<file path="src/rtl/acm_in_packer.sv">
// acm_in_packer: byte FIFO in front of the muacm IN pipe. It closes USB IN
// packets with in_last at MAX_PKT bytes, or on the last buffered byte once
// writes have been idle for IDLE_CYCLES. If the FIFO has already drained
// when idle matures, it asks muacm to close the partial packet with a
// one-cycle in_flush_now.
module acm_in_packer #(
  parameter int unsigned DEPTH       = 64,
  parameter int unsigned MAX_PKT     = 64,
  parameter int unsigned IDLE_CYCLES = 4800
) (
  input  logic                     clk,
  input  logic                     rst,
  input  logic [7:0]               wr_data,
  input  logic                     wr_valid,
  output logic                     wr_ready,
  output logic [7:0]               in_data,
  output logic                     in_last,
  output logic                     in_valid,
  input  logic                     in_ready,
  output logic                     in_flush_now,
  output logic [$clog2(DEPTH):0]   level
);

  localparam int unsigned AW = $clog2(DEPTH);
  localparam int unsigned LW = AW + 1;
  localparam int unsigned PW = (MAX_PKT > 1) ? $clog2(MAX_PKT) : 1;
  localparam int unsigned IW = (IDLE_CYCLES > 0) ? $clog2(IDLE_CYCLES + 1) : 1;

  localparam logic [LW-1:0] LVL_FULL = LW'(DEPTH);
  localparam logic [LW-1:0] LVL_ONE  = LW'(1);
  localparam logic [PW-1:0] PKT_END  = PW'(MAX_PKT - 1);
  localparam logic [IW-1:0] IDLE_MAX = IW'(IDLE_CYCLES);

  logic [7:0]    r_mem [DEPTH];
  logic [AW-1:0] r_wptr;
  logic [AW-1:0] r_rptr;
  logic [LW-1:0] r_level;
  logic [PW-1:0] r_pkt_cnt;
  logic [IW-1:0] r_idle_cnt;
  logic          r_flush;

  logic w_wr;
  logic w_rd;
  logic w_idle;
  logic w_last;
  logic w_flush_nxt;

  // Handshakes and packet-closure conditions, all derived from registered state.
  always_comb begin
    w_idle      = (r_idle_cnt == IDLE_MAX);
    w_wr        = wr_valid && (r_level < LVL_FULL);
    w_rd        = in_ready && (r_level != '0);
    w_last      = (r_level != '0) &&
                  ((r_pkt_cnt == PKT_END) || ((r_level == LVL_ONE) && w_idle));
    w_flush_nxt = (r_level == '0) && (r_pkt_cnt != '0) && w_idle &&
                  !w_wr && !r_flush;
  end

  assign wr_ready     = (r_level < LVL_FULL);
  assign in_valid     = (r_level != '0);
  assign in_data      = r_mem[r_rptr];
  assign in_last      = w_last;
  assign in_flush_now = r_flush;
  assign level        = r_level;

  // Storage array; deliberately not reset, nothing reads it while empty.
  always_ff @(posedge clk) begin
    if (w_wr) begin
      r_mem[r_wptr] <= wr_data;
    end
  end

  // Read/write pointers wrap naturally because DEPTH is a power of two.
  always_ff @(posedge clk or posedge rst) begin
    if (rst) begin
      r_wptr <= '0;
      r_rptr <= '0;
    end else begin
      if (w_wr) begin
        r_wptr <= r_wptr + AW'(1);
      end
      if (w_rd) begin
        r_rptr <= r_rptr + AW'(1);
      end
    end
  end

  // Occupancy: unchanged when a read and a write coincide.
  always_ff @(posedge clk or posedge rst) begin
    if (rst) begin
      r_level <= '0;
    end else begin
      case ({w_wr, w_rd})
        2'b10:   r_level <= r_level + LW'(1);
        2'b01:   r_level <= r_level - LW'(1);
        default: r_level <= r_level;
      endcase
    end
  end

  // Bytes already sent in the current IN packet.
  always_ff @(posedge clk or posedge rst) begin
    if (rst) begin
      r_pkt_cnt <= '0;
    end else if (r_flush) begin
      r_pkt_cnt <= '0;
    end else if (w_rd) begin
      if (w_last) begin
        r_pkt_cnt <= '0;
      end else begin
        r_pkt_cnt <= r_pkt_cnt + PW'(1);
      end
    end
  end

  // Write-idle timer; reset value is "already idle" so nothing is pending.
  always_ff @(posedge clk or posedge rst) begin
    if (rst) begin
      r_idle_cnt <= IDLE_MAX;
    end else if (w_wr) begin
      r_idle_cnt <= '0;
    end else if (!w_idle) begin
      r_idle_cnt <= r_idle_cnt + IW'(1);
    end
  end

  // One-cycle flush request for a partial packet that drained before idle matured.
  always_ff @(posedge clk or posedge rst) begin
    if (rst) begin
      r_flush <= 1'b0;
    end else begin
      r_flush <= w_flush_nxt;
    end
  end

endmodule

</file>
<file path="config.mk">
export PLATFORM = asap7
export DESIGN_NAME = acm_in_packer
export DESIGN_NICKNAME = d
export VERILOG_FILES = /design/src/rtl/acm_in_packer.sv
export SDC_FILE = /design/constraint.sdc
export NUM_CORES = 1
export LEC_CHECK = 0
export ABC_AREA = 0
export ABC_CLOCK_PERIOD_IN_PS = 388
export BUFFER_PORTS_ARGS = -buffer_cell BUFx4_ASAP7_75t_R
export CELL_PAD_IN_SITES_DETAIL_PLACEMENT = 0
export CELL_PAD_IN_SITES_GLOBAL_PLACEMENT = 1
export CORE_UTILIZATION = 40
export CORNER = TC
export CTS_BUF_LIST = BUFx16f_ASAP7_75t_R
export DETAILED_ROUTE_END_ITERATION = 6
export GPL_ROUTABILITY_DRIVEN = 1
export PLACE_DENSITY = 0.71
export SLEW_MARGIN = 20
export SYNTH_ARGS = -nofsm -noshare
export SYNTH_HDL_FRONTEND = slang
export SYNTH_SLANG_ARGS = --single-unit
export TNS_END_PERCENT = 50
</file>
<file path="constraint.sdc">
# times in ps, capacitances in fF
create_clock -name clk -period 388 [get_ports clk]
set_input_delay 77.6 -clock clk [delete_from_list [all_inputs] [get_ports clk]]
set_output_delay 77.6 -clock clk [all_outputs]
set_load 0.5 [all_outputs]
</file>
Yosys cells after proc, flatten, opt, wreduce, memory -nomap -nowiden

Memories as Yosys holds them, arrays and structs flattened.
Cells that the tools add are included.
Widths: inputs -> output; s select.

$add $sub $neg: 6
Magnitude comparators: 1
Equal/unequal tests: 6
Mux-type cells: 8
Reduce and logical (&&, ||, !) cells: 16

Operators by type and width:

| cell                  | count |
|---|---|
| $mux 13               | 2 |
| $add 6x1->6 const B   | 3 |
| $mux 6                | 3 |
| $pmux 7 s2            | 1 |
| $add 13x1->13 const B | 1 |
| $eq 13x13->1 const B  | 1 |
| $logic_and 1x1->1     | 8 |
| $add 7x1->7 const B   | 1 |
| $eq 7x1->1 const B    | 1 |
| $logic_not 7->1       | 1 |
| $lt 7x7->1 const B    | 1 |
| $reduce_bool 7->1     | 1 |
| $sub 7x1->7 const B   | 1 |
| $eq 6x6->1 const B    | 1 |
| $reduce_bool 6->1     | 1 |
| $reduce_bool 2->1     | 2 |
| $eq 2x1->1 const B    | 1 |
| $eq 2x2->1 const B    | 1 |
| $logic_not 1->1       | 2 |
| $mux 1                | 2 |
| $ne 2x2->1 const B    | 1 |
| $logic_or 1x1->1      | 1 |

Flip-flop bits (word level): 39
RAM bits: 512
Bits of input ports: 12
Output and inout port bits: 19
Logic and storage cells: 44
Memories: 1

Memories:

| name  | depth | bits a word | rd ports | clocked after Yosys merged registers in | write ports | RTL line | text |
|---|---|---|---|---|---|---|---|
| r_mem | 64    | 8           | 1        | 0                                       | 1           | 34       | `logic [7:0] r_mem [DEPTH];` |

Logic depth before layout (Yosys ltp)

Gate-level depths: netlist of the first run.

Depth in word-level cells: 7
Depth in mapped cells: 9
Gate-level depth less buffers: 7

Least setup slack after synthesis of the first run

No wires, ideal clock.

Path type: flip-flop to output port
Start point: reg r_rptr[0]
End point: out in_data[5]
Data arrival time: 288.5 ps
Required time: 310.4 ps
Setup slack: 21.9 ps
Cell stages (with the launch flop): 10
Buffers on the path: 3
Cell sequence: DFFASRHQNx1 BUFx6f INVx4 BUFx6f BUFx3 NAND2x1 OA211x2 OR5x1 OA211x2 AO31x2

Word-level cells in the longest chain between the ends: 1

Ends and longest elaborated chain:

| what                     | RTL line | text |
|---|---|---|
| start: declaration       | 36       | `logic [AW-1:0] r_rptr;` |
| start signal: assignment | 83       | `r_rptr <= r_rptr + AW'(1);` |
| $mem_v2 64x8             | -        |  |
| end: declaration         | 16       | `output logic [7:0] in_data,` |

No other way between the ends.

Worst setup path after layout of the first run

Start point: reg r_rptr[0]
End point: out in_data[0]

The elaborated chain is that of the path after synthesis.

==> results of run 1 <==
[final cells by class]
type	count	area (um^2)	area share
Timing Repair Buffer	216	27.6	0.0679
Clock inverter	23	1.75	0.00430
Tap cell	283	8.25	0.0203
Sequential cell	551	164	0.404
Timing Repair inverter	2	0.219	0.000538
Inverter	248	11.0	0.0271
Clock buffer	33	10.6	0.0260
Tie cell	39	1.71	0.00420
Multi-Input combinational cell	1878	181	0.446
[critical path, stage by stage (launching register included)]
cell	delay, ps
DFFASRHQNx1	63
BUFx3	26
BUFx12f	21
BUFx24	32
NAND2x1	13
OA211x2	38
OR5x1	57
OA211x2	44
AO31x2	22
BUFx4	25
[registers in the layout, indices dropped and copies added (netlist names)]
register	count
r_rptr	6
r_mem	512
level	7
r_wptr	6
r_idle_cnt	13
in_flush_now	1
r_pkt_cnt	6
[routing by layer]
layer  wire length, um  vias to the layer above
M4                 827                       81
M6                   0                        0
M1                   -                     9771
M3                4350                     1561
M7                   0                        -
M5                 124                        0
M2                3800                    14800
[cell families after synthesis]
kind of cell,count (synthesis),share of synthesized area
xor gates and xnor gates,23,0.00988
other,1,0.000117
and+or+nand+nor,1011,0.242
AOI/OAI and AO/OA,842,0.230
DFF,551,0.438
buffers and inverters,497,0.0807
[repair_timing]
item                       4_1_cts  5_1_grt
pin swaps                       10       32
gates resized for setup         32       48
gates cloned                     7       18
hold buffers                     0        0
setup endpoints to repair        9        9
setup buffers                    6       21
[Yosys cell counts, types with 38 or more instances]
| library cell | count |
|---|---|
| BUFx3 | 44 |
| NOR2x1 | 304 |
| NAND2x1 | 492 |
| OR5x1 | 38 |
| AO21x1 | 345 |
| BUFx2 | 196 |
| INVx1 | 244 |
| DFFHQNx1 | 512 |
| AND2x2 | 40 |
| OA211x2 | 210 |
| AND3x1 | 45 |
| DFFASRHQNx1 | 39 |
| OA21x2 | 233 |
[final timing paths]
| check | startpoint | to | slack [ps] | cells past startpoint |
|---|---|---|---|---|
| max reg2reg | level[6]$_DFFE_PP0P_ | r_mem[47][1]$_DFFE_PP_ | 29 | 7 |
| min in group clk | in_ready | level[6]$_DFFE_PP0P_ | 27 | 3 |
| min | rst | r_idle_cnt[11]$_DFFE_PP0P_ | 10 | 2 |
| min reg2reg | r_mem[7][6]$_DFFE_PP_ | r_mem[7][6]$_DFFE_PP_ | 53 | 1 |
| max | r_rptr[0]$_DFFE_PP0P_ | in_data[0] | -136 | 9 |
| max in group asynchronous | rst | r_rptr[5]$_DFFE_PP0P_ | 268 | 3 |
[power groups by stage]
stage          combinational (mW)  clock, mW  sequential [mW]
6_report                     2.34       1.22             1.83
4_1_cts                      2.08       1.23             1.83
5_1_grt                      2.41       1.27             1.83
3_5_place_dp                 1.95          0             1.89
2_1_floorplan                1.48          0             1.86
3_3_place_gp                 1.95          0             1.89
[cell usage in the layout (no fill, tap or decap), drive strengths merged]
cell type	count
OAI21	10
AOI22	1
AOI211	2
CKINVDC	1
TIEHI	39
NAND2	492
AND4	9
OR2	20
BUF	249
AO31	4
DFFHQN	512
AND2	44
AO21	345
XOR2	4
NAND3	2
OA21	233
AND5	3
AOI21	4
OA211	210
AO222	3
NOR2	304
OR5	38
AO33	23
DFFASRHQN	39
OR4	34
INV	272
OR3	22
AO22	1
XNOR2	19
AO32	6
AND3	45
==> flow_summary_export.csv, run 1 <==
group,metric,value,unit
status,status,"finished, violations left",
status,violations,"setup timing",
grt,busiest_layer,"M2",
synth,synth_area,375,um^2
timing,period_needed,524,ps
pwr,p_sw,1.81,mW
worst_setup_path,cp.arrival,446,ps
synth,synthArstFlopShare,0.0708,
cts,cts_tree,"built",
cts,cts_sinks,551,
placed_design,dp_cells,3167,
pwr,clkPwrFrac,0.226,
grt,grt_pass1_vias,22400,
floorplanning,dieArea,1060,um^2
timing,fmax,1910,MHz
pwr,p_int,3.58,mW
cts,clock_latency,87,ps
cells_and_area,finalInstanceArea,407,um^2
worst_setup_path,cp.required,310,ps
synth,synth_top_flop_cell,"DFFHQNx1",
cts,cts_buffer_depth,3,
placed_design,post-place-ws,-52.4,ps
placed_design,placed_area,384,um^2
grt,groute.layer.m4.usage,0.0153,
cells_and_area,nets,2978,
timing,timing.hold.ws,9.79,ps
synth,synth_area_per_cell,0.128,um^2
worst_setup_path,worstSetupPathType,"reg2out",
floorplanning,fp.dieW,32.6,um
pwr,total_power,5.39,mW
timing,finalHoldViolCount,0,
cts,cts_root_buf,"BUFx16f",
pwr,leakage,395,nW
synth,synth_cell_types,37,
timing,post-route-period-util,1.35,
timing,drv_slew,0,
floorplanning,rows,113,
cells_and_area,n_antenna_cell,0,
pwr,power_frac_seq,0.340,
drt,initialDrtViolationCount,489,
grt,grt_max_degree,65,
floorplanning,die_h,32.6,um
drt,vias,26200,
cells_and_area,syn2layout_area_growth,8.48,%
timing,finalSetupViolCount,9,
grt,m3_usage,0.193,
synth,synth_seq_cells,551,
worst_setup_path,crit_fanout,24,
drt,wire_per_inst,2.78,um
synth,postSynthCellCount,2925,
synth,yosysWarnings,1,
synth,yosysTopAreaCell,"DFFHQNx1",
pwr,ir_worst_vdd,7280,uV
cells_and_area,nFillCells,4531,
placed_design,dpl.hpwl,5610,um
timing,setup_ws,-136,ps
floorplanning,start_util,0.402,
drt,wirelength,9100,um
synth,netlist.area_leader.share,0.398,
pwr,power_frac_comb,0.434,
timing,slew_headroom,0.342,
timing,tightest_slew,210,ps
cells_and_area,final_util,0.436,
cells_and_area,layout-drive-gt1-share,0.281,
timing,rsz0062_at_grt,"yes",
grt,grt-ovfl-total,0,
pwr,p_sw_frac,0.336,
cts,htree_num_levels,1,
timing,setup-tns-final,-1054,ps
drt,ant_nets,0,
floorplanning,coreArea,933,um^2
cts,numCtsBuffers,30,
grt,grt_pass1_wl,12900,um
synth,yosysSeqAreaShare,0.438,
drt,drt_pre_antenna_iters,4,
pwr,p_per_area,13200,nW/um^2
synth,synthTopCellsByArea,"DFFHQNx1, NAND2x1, AO21x1, NOR2x1, OA211x2",
drt,via_per_inst,8.00,
placed_design,io_buffers,30,
run,drv_cap,0,
timing,skew,13.8,ps
drt,drc,0,
cells_and_area,fin_cells,3273,
worst_setup_path,start_kind,"flip-flop",
grt,track_usage,0.0951,
hold_path,hold_class,"in2async",
floorplanning,io-pin-count,31,
cts,clk_pin_slew,17,ps
grt,use_m2,0.243,
worst_setup_path,end_kind,"primary output",
placed_design,place_congestion,0.575,
(Power assumes the default switching activity.)
==> run 2, diff against run 1 <==
--- a/config.mk
+++ b/config.mk
@@ -6,7 +6,7 @@
 export NUM_CORES = 1
 export LEC_CHECK = 0
 export ABC_AREA = 0
-export ABC_CLOCK_PERIOD_IN_PS = 388
+export ABC_CLOCK_PERIOD_IN_PS = 650
 export BUFFER_PORTS_ARGS = -buffer_cell BUFx4_ASAP7_75t_R
 export CELL_PAD_IN_SITES_DETAIL_PLACEMENT = 0
 export CELL_PAD_IN_SITES_GLOBAL_PLACEMENT = 1
==> constraint.sdc (replaced) <==
# times in ps, capacitances in fF
create_clock -name clk -period 650 [get_ports clk]
set_input_delay 130 -clock clk [delete_from_list [all_inputs] [get_ports clk]]
set_output_delay 130 -clock clk [all_outputs]
set_load 0.5 [all_outputs]
==> flow_summary_export.csv, run 2 (synthesized netlist as in run 1, its figures left out) <==
group,metric,value,unit
timing,period_needed,689,ps
cts,cts_sinks,551,
cells_and_area,syn2layout_area_growth,2.85,%
drt,ant_nets,0,
worst_setup_path,timing.rr.end,"r_mem[14][1]$_DFFE_PP_",
grt,m3_usage,0.182,
cts,cts_buffer_depth,3,
worst_setup_path,crit_chain,"BUFx6f > BUFx24 > BUFx24 > OA211x2 > OR3x1 > AND3x1 > OR3x1 > AO21x1 > BUFx4",
cells_and_area,n_antenna_cell,0,
timing,setup_ws,-39.1,ps
timing,rsz0062_at_grt,"no",
status,violations,"setup timing",
drt,drc,0,
timing,slew_headroom,0.239,
pwr,total_power,2.92,mW
status,status,"finished, violations left",
placed_design,dp_cells,3052,
worst_setup_path,cp.arrival,559,ps
cells_and_area,final_common_cell,"DFFHQNx1",
worst_setup_path,critical_path.startpoint,"r_rptr[0]$_DFFE_PP0P_",
worst_setup_path,worstSetupPathType,"reg2out",
drt,drt_pre_antenna_iters,4,
cells_and_area,nets,2825,
timing,skew,12.4,ps
drt,m3WireLength,3990,um
worst_setup_path,worstSetupEndpoint,"in_data[7]",
grt,busiest_layer,"M2",
drt,wire_per_inst,2.72,um
cts,numCtsBuffers,31,
grt,track_usage,0.0921,
cts,htree_num_levels,1,
pwr,leakage,359,nW
floorplanning,die_h,32.6,um
cells_and_area,final_cell_mix,"DFFHQNx1, NAND2x1, AO21x1",
run,drv_cap,0,
cells_and_area,regArea,164,um^2
placed_design,placed_area,371,um^2
placed_design,place_congestion,0.564,
drt,vias,25200,
grt,grt_pass1_vias,21700,
floorplanning,dieArea,1060,um^2
timing,setup-tns-final,-126,ps
placed_design,io_buffers,30,
floorplanning,fp.dieW,32.6,um
timing,finalHoldViolCount,0,
cells_and_area,largest_reg_flops,512,
cells_and_area,multi_input_area,181,um^2
grt,use_m2,0.242,
worst_setup_path,cp.required,520,ps
drt,m4_length,700,um
drt,via_per_inst,8.06,
timing,post-route-period-util,1.06,
worst_setup_path,crit_fanout,117,
grt,grt_max_degree,136,
floorplanning,coreArea,933,um^2
cells_and_area,nFillCells,4406,
timing,drv_slew,0,
cts,clock_latency,86,ps
grt,groute.layer.m4.usage,0.0160,
floorplanning,start_util,0.402,
worst_setup_path,r2r_setup_slack,229,ps
grt,grt_pass1_wl,12600,um
cts,cts_tree,"built",
floorplanning,rows,113,
worst_setup_path,regToRegStartpoint,"r_wptr[4]$_DFFE_PP0P_",
timing,tightest_slew,243,ps
worst_setup_path,cpPeakStageDelay,99,ps
placed_design,dpl.hpwl,5090,um
worst_setup_path,reg2reg_depth,4,
cts,cts_root_buf,"BUFx16f",
cells_and_area,fin_cells,3121,
cts,clk_pin_slew,17,ps
timing,fmax,1450,MHz
worst_setup_path,cp_slowest_cell,"OA211x2",
cells_and_area,regMostFlops,"r_mem",
drt,wirelength,8490,um
worst_setup_path,start_kind,"flip-flop",
cells_and_area,layout-drive-gt1-share,0.240,
drt,initialDrtViolationCount,566,
timing,finalSetupViolCount,7,
worst_setup_path,end_kind,"primary output",
cells_and_area,finalInstanceArea,385,um^2
floorplanning,io-pin-count,31,
pwr,ir_worst_vdd,4990,uV
grt,grt-ovfl-total,0,
pwr,p_per_area,7580,nW/um^2
drt,wl_m2,3710,um
hold_path,hold_class,"reg2reg",
## run 2: what timing repair did
| action | CTS | global route |
|---|---|---|
| resized for setup | 0 | 1 |
| setup buffers | 2 | 6 |
| pin swaps | 0 | 1 |
| hold buffers | 0 | 0 |
| endpoints found under the setup margin | 2 | 8 |
| cloned | 2 | 0 |
## run 2: stage by stage
stage	hold WS, ps	worst slack [ps]	utilization
6_report	55.2	-39.1	0.413
5_1_grt	57.0	3.70	0.413
4_1_cts	54.8	6.54	0.412
3_5_place_dp	54.8	85.9	0.398
3_3_place_gp	53.2	85.3	0.398
2_1_floorplan	51.5	231	-
## run 2: worst min-delay path by stage
stage	startpoint	endpoint	slack [ps]	cells past startpoint
after floorplan	r_mem[7][6]$_DFFE_PP_	r_mem[7][6]$_DFFE_PP_	51	1
after CTS	r_mem[7][6]$_DFFE_PP_	r_mem[7][6]$_DFFE_PP_	55	1
after global placement	r_mem[7][6]$_DFFE_PP_	r_mem[7][6]$_DFFE_PP_	53	1
final	r_mem[7][6]$_DFFE_PP_	r_mem[7][6]$_DFFE_PP_	55	1
after global routing	r_mem[7][6]$_DFFE_PP_	r_mem[7][6]$_DFFE_PP_	57	1
after detailed placement	r_mem[7][6]$_DFFE_PP_	r_mem[7][6]$_DFFE_PP_	55	1
## run 2: layer usage
| layer | share of wire | vias to the layer above |
|---|---|---|
| M5 | 0.012 | 0 |
| M4 | 0.082 | 80 |
| M2 | 0.44 | 14400 |
| M7 | 0 | - |
| M3 | 0.47 | 1258 |
| M6 | 0 | 0 |
| M1 | - | 9464 |
## run 2: final cells by class
type | count | share of cell area
Timing Repair Buffer | 65 | 0.0192
Inverter | 248 | 0.0285
Tap cell | 283 | 0.0214
Tie cell | 39 | 0.00443
Clock inverter | 24 | 0.00401
Timing Repair inverter | 1 | 0.000227
Multi-Input combinational cell | 1876 | 0.468
Sequential cell | 551 | 0.426
Clock buffer | 34 | 0.0283
## run 2: critical path: cells and delay by family, from the launching register on
family / cells / cell delay [ps]
compound gates: 2 / 125
flops: 1 / 65
simple gates: 3 / 84
buf+inv: 4 / 119
## run 2: where the power goes
part           leakage, nW  internal, mW  switching [mW]
clock                 18.9         0.370           0.365
combinational          225         0.510           0.571
sequential             115          1.05          0.0559
==> run 3, diff against run 2 <==
--- a/config.mk
+++ b/config.mk
@@ -10,6 +10,7 @@
 export BUFFER_PORTS_ARGS = -buffer_cell BUFx4_ASAP7_75t_R
 export CELL_PAD_IN_SITES_DETAIL_PLACEMENT = 0
 export CELL_PAD_IN_SITES_GLOBAL_PLACEMENT = 1
+export CORE_ASPECT_RATIO = 1.5
 export CORE_UTILIZATION = 40
 export CORNER = TC
 export CTS_BUF_LIST = BUFx16f_ASAP7_75t_R
==> flow_summary_export.csv, run 3 (synthesized netlist as in run 1, its figures left out) <==
group,metric,value,unit
worst_setup_path,r2r_setup_slack,209,ps
timing,rsz0062_at_grt,"no",
timing,finalSetupViolCount,0,
worst_setup_path,start_kind,"flip-flop",
cts,cts_sinks,551,
hold_path,hold_class,"reg2reg",
pwr,total_power,2.90,mW
worst_setup_path,cp.required,520,ps
floorplanning,dieArea,1070,um^2
timing,timing.hold.ws,53.5,ps
cells_and_area,layout-drive-gt1-share,0.238,
status,status,"finished clean",
worst_setup_path,worstSetupPathType,"reg2out",
drt,drt_pre_antenna_iters,5,
floorplanning,start_util,0.403,
cts,cts_root_buf,"BUFx16f",
drt,wirelength,8610,um
cts,cts_buffer_depth,3,
grt,track_usage,0.0934,
pwr,clkPwrFrac,0.244,
cts,cts_tree,"built",
grt,grt_pass1_vias,21900,
timing,skew,9.77,ps
pwr,p_sw_frac,0.344,
worst_setup_path,end_kind,"primary output",
drt,via_per_inst,7.95,
cts,clock_latency,85,ps
cells_and_area,n_antenna_cell,0,
cts,numCtsBuffers,29,
cells_and_area,final_cell_mix,"DFFHQNx1, NAND2x1, AO21x1",
cells_and_area,nets,2818,
timing,period_needed,635,ps
drt,drc,0,
worst_setup_path,regToRegStartpoint,"r_wptr[4]$_DFFE_PP0P_",
run,drv_cap,0,
cells_and_area,syn2layout_area_growth,2.68,%
pwr,power_frac_comb,0.374,
pwr,p_per_area,7530,nW/um^2
pwr,power_frac_seq,0.382,
placed_design,place_congestion,0.579,
floorplanning,rows,138,
worst_setup_path,timing.rr.end,"r_mem[14][6]$_DFFE_PP_",
worst_setup_path,worstSetupEndpoint,"in_data[7]",
floorplanning,fp.dieW,27.0,um
floorplanning,die_h,39.5,um
grt,grt_max_degree,192,
placed_design,io_buffers,30,
grt,grt_pass1_wl,12600,um
pwr,p_int,1.90,mW
cells_and_area,largest_reg_flops,512,
placed_design,dpl.hpwl,5380,um
cells_and_area,regMostFlops,"r_mem",
floorplanning,coreArea,930,um^2
cells_and_area,final_common_cell,"DFFHQNx1",
worst_setup_path,cp.arrival,505,ps
timing,slew_headroom,0.333,
drt,initialDrtViolationCount,476,
drt,ant_nets,0,
worst_setup_path,crit_fanout,78,
timing,tightest_slew,213,ps
timing,post-route-period-util,0.978,
cells_and_area,nFillCells,4424,
floorplanning,io-pin-count,31,
grt,grt-ovfl-total,0,
cts,clk_pin_slew,18,ps
pwr,leakage,358,nW
worst_setup_path,reg2reg_depth,4,
worst_setup_path,critical_path.startpoint,"r_rptr[0]$_DFFE_PP0P_",
drt,wire_per_inst,2.77,um
timing,fmax,1570,MHz
drt,vias,24700,
timing,drv_slew,0,
cts,htree_num_levels,1,
pwr,ir_worst_vdd,3300,uV
pwr,p_sw,0.997,mW
timing,finalHoldViolCount,0,
-- run 3: cell types whose count changed in the layout (fill, tap and decap cells not counted), moves of 2 or more --
cell,previous run,this run
BUFx3,27,17
BUFx16f,35,32
INVx5,1,3
AND2x6,0,2
BUFx6f,4,10
INVx2,14,16
INVx3,6,0
AND2x4,3,0
INVx1,249,246
-- run 3: worst max-delay path: stages (launching register included) --
cell,delay (ps)
DFFASRHQNx1,63
BUFx3,27
BUFx3,19
BUFx10,31
OA211x2,71
OR5x1,53
AO33x2,48
AO21x1,29
BUFx4,28
-- run 3: layout make-up --
| type | instances | area [um^2] | area share |
|---|---|---|---|
| Sequential cell | 551 | 164 | 0.426 |
| Clock buffer | 31 | 9.94 | 0.0258 |
| Clock inverter | 22 | 2.10 | 0.00546 |
| Tap cell | 276 | 8.05 | 0.0209 |
| Multi-Input combinational cell | 1876 | 181 | 0.469 |
| Inverter | 248 | 11.0 | 0.0286 |
| Timing Repair Buffer | 61 | 7.41 | 0.0192 |
| Tie cell | 39 | 1.71 | 0.00443 |
-- run 3: stage by stage --
step                setup TNS, ps  cell area (um^2)  std cells  worst slack, ps  utilization
CTS                         -8.11               384       3100            -5.18        0.413
floorplan                       0               376       2963              231            -
finish                          0               385       3104             14.5        0.414
global route                    0               385       3104             1.13        0.414
detailed placement              0               372       3044             90.5        0.400
global placement                0               372       3044             88.0        0.400
-- run 3: power by group through the flow --
stage | sequential (mW) | clock, mW | combinational [mW]
after floorplan | 1.11 | 0 | 0.884
after CTS | 1.11 | 0.714 | 1.07
final | 1.11 | 0.708 | 1.09
after global routing | 1.11 | 0.741 | 1.12
after global placement | 1.14 | 0 | 1.05
after detailed placement | 1.14 | 0 | 1.06
-- run 3: timing repair --
item                                    CTS  global route
gates resized for setup                   0             3
setup buffers                             3             2
endpoints found under the hold margin     0             0
endpoints found under the setup margin    4             8
pin swaps                                 0             5
hold buffers                              0             0
cloned                                    0             1
-- run 3: worst min path at each step --
stage / start / endpoint / slack, ps / cells after the start
2_1_floorplan: r_mem[7][6]$_DFFE_PP_ / r_mem[7][6]$_DFFE_PP_ / 51 / 1
3_3_place_gp: r_mem[7][6]$_DFFE_PP_ / r_mem[7][6]$_DFFE_PP_ / 54 / 1
3_5_place_dp: r_mem[7][6]$_DFFE_PP_ / r_mem[7][6]$_DFFE_PP_ / 55 / 1
4_1_cts: r_mem[7][6]$_DFFE_PP_ / r_mem[7][6]$_DFFE_PP_ / 54 / 1
5_1_grt: r_mem[7][6]$_DFFE_PP_ / r_mem[7][6]$_DFFE_PP_ / 57 / 1
6_report: r_mem[7][6]$_DFFE_PP_ / r_mem[7][6]$_DFFE_PP_ / 54 / 1
-- run 3: per-layer routing --
layer / track usage / vias to the layer above / wire (um) / part of all wire
M6: 0 / 0 / 0 / 0
M4: 0.0138 / 90 / 564 / 0.066
M1: - / 9446 / - / -
M2: 0.205 / 14100 / 3220 / 0.37
M3: 0.217 / 1079 / 4690 / 0.54
M7: 0 / - / 0 / 0
M5: 0.0132 / 0 / 136 / 0.016
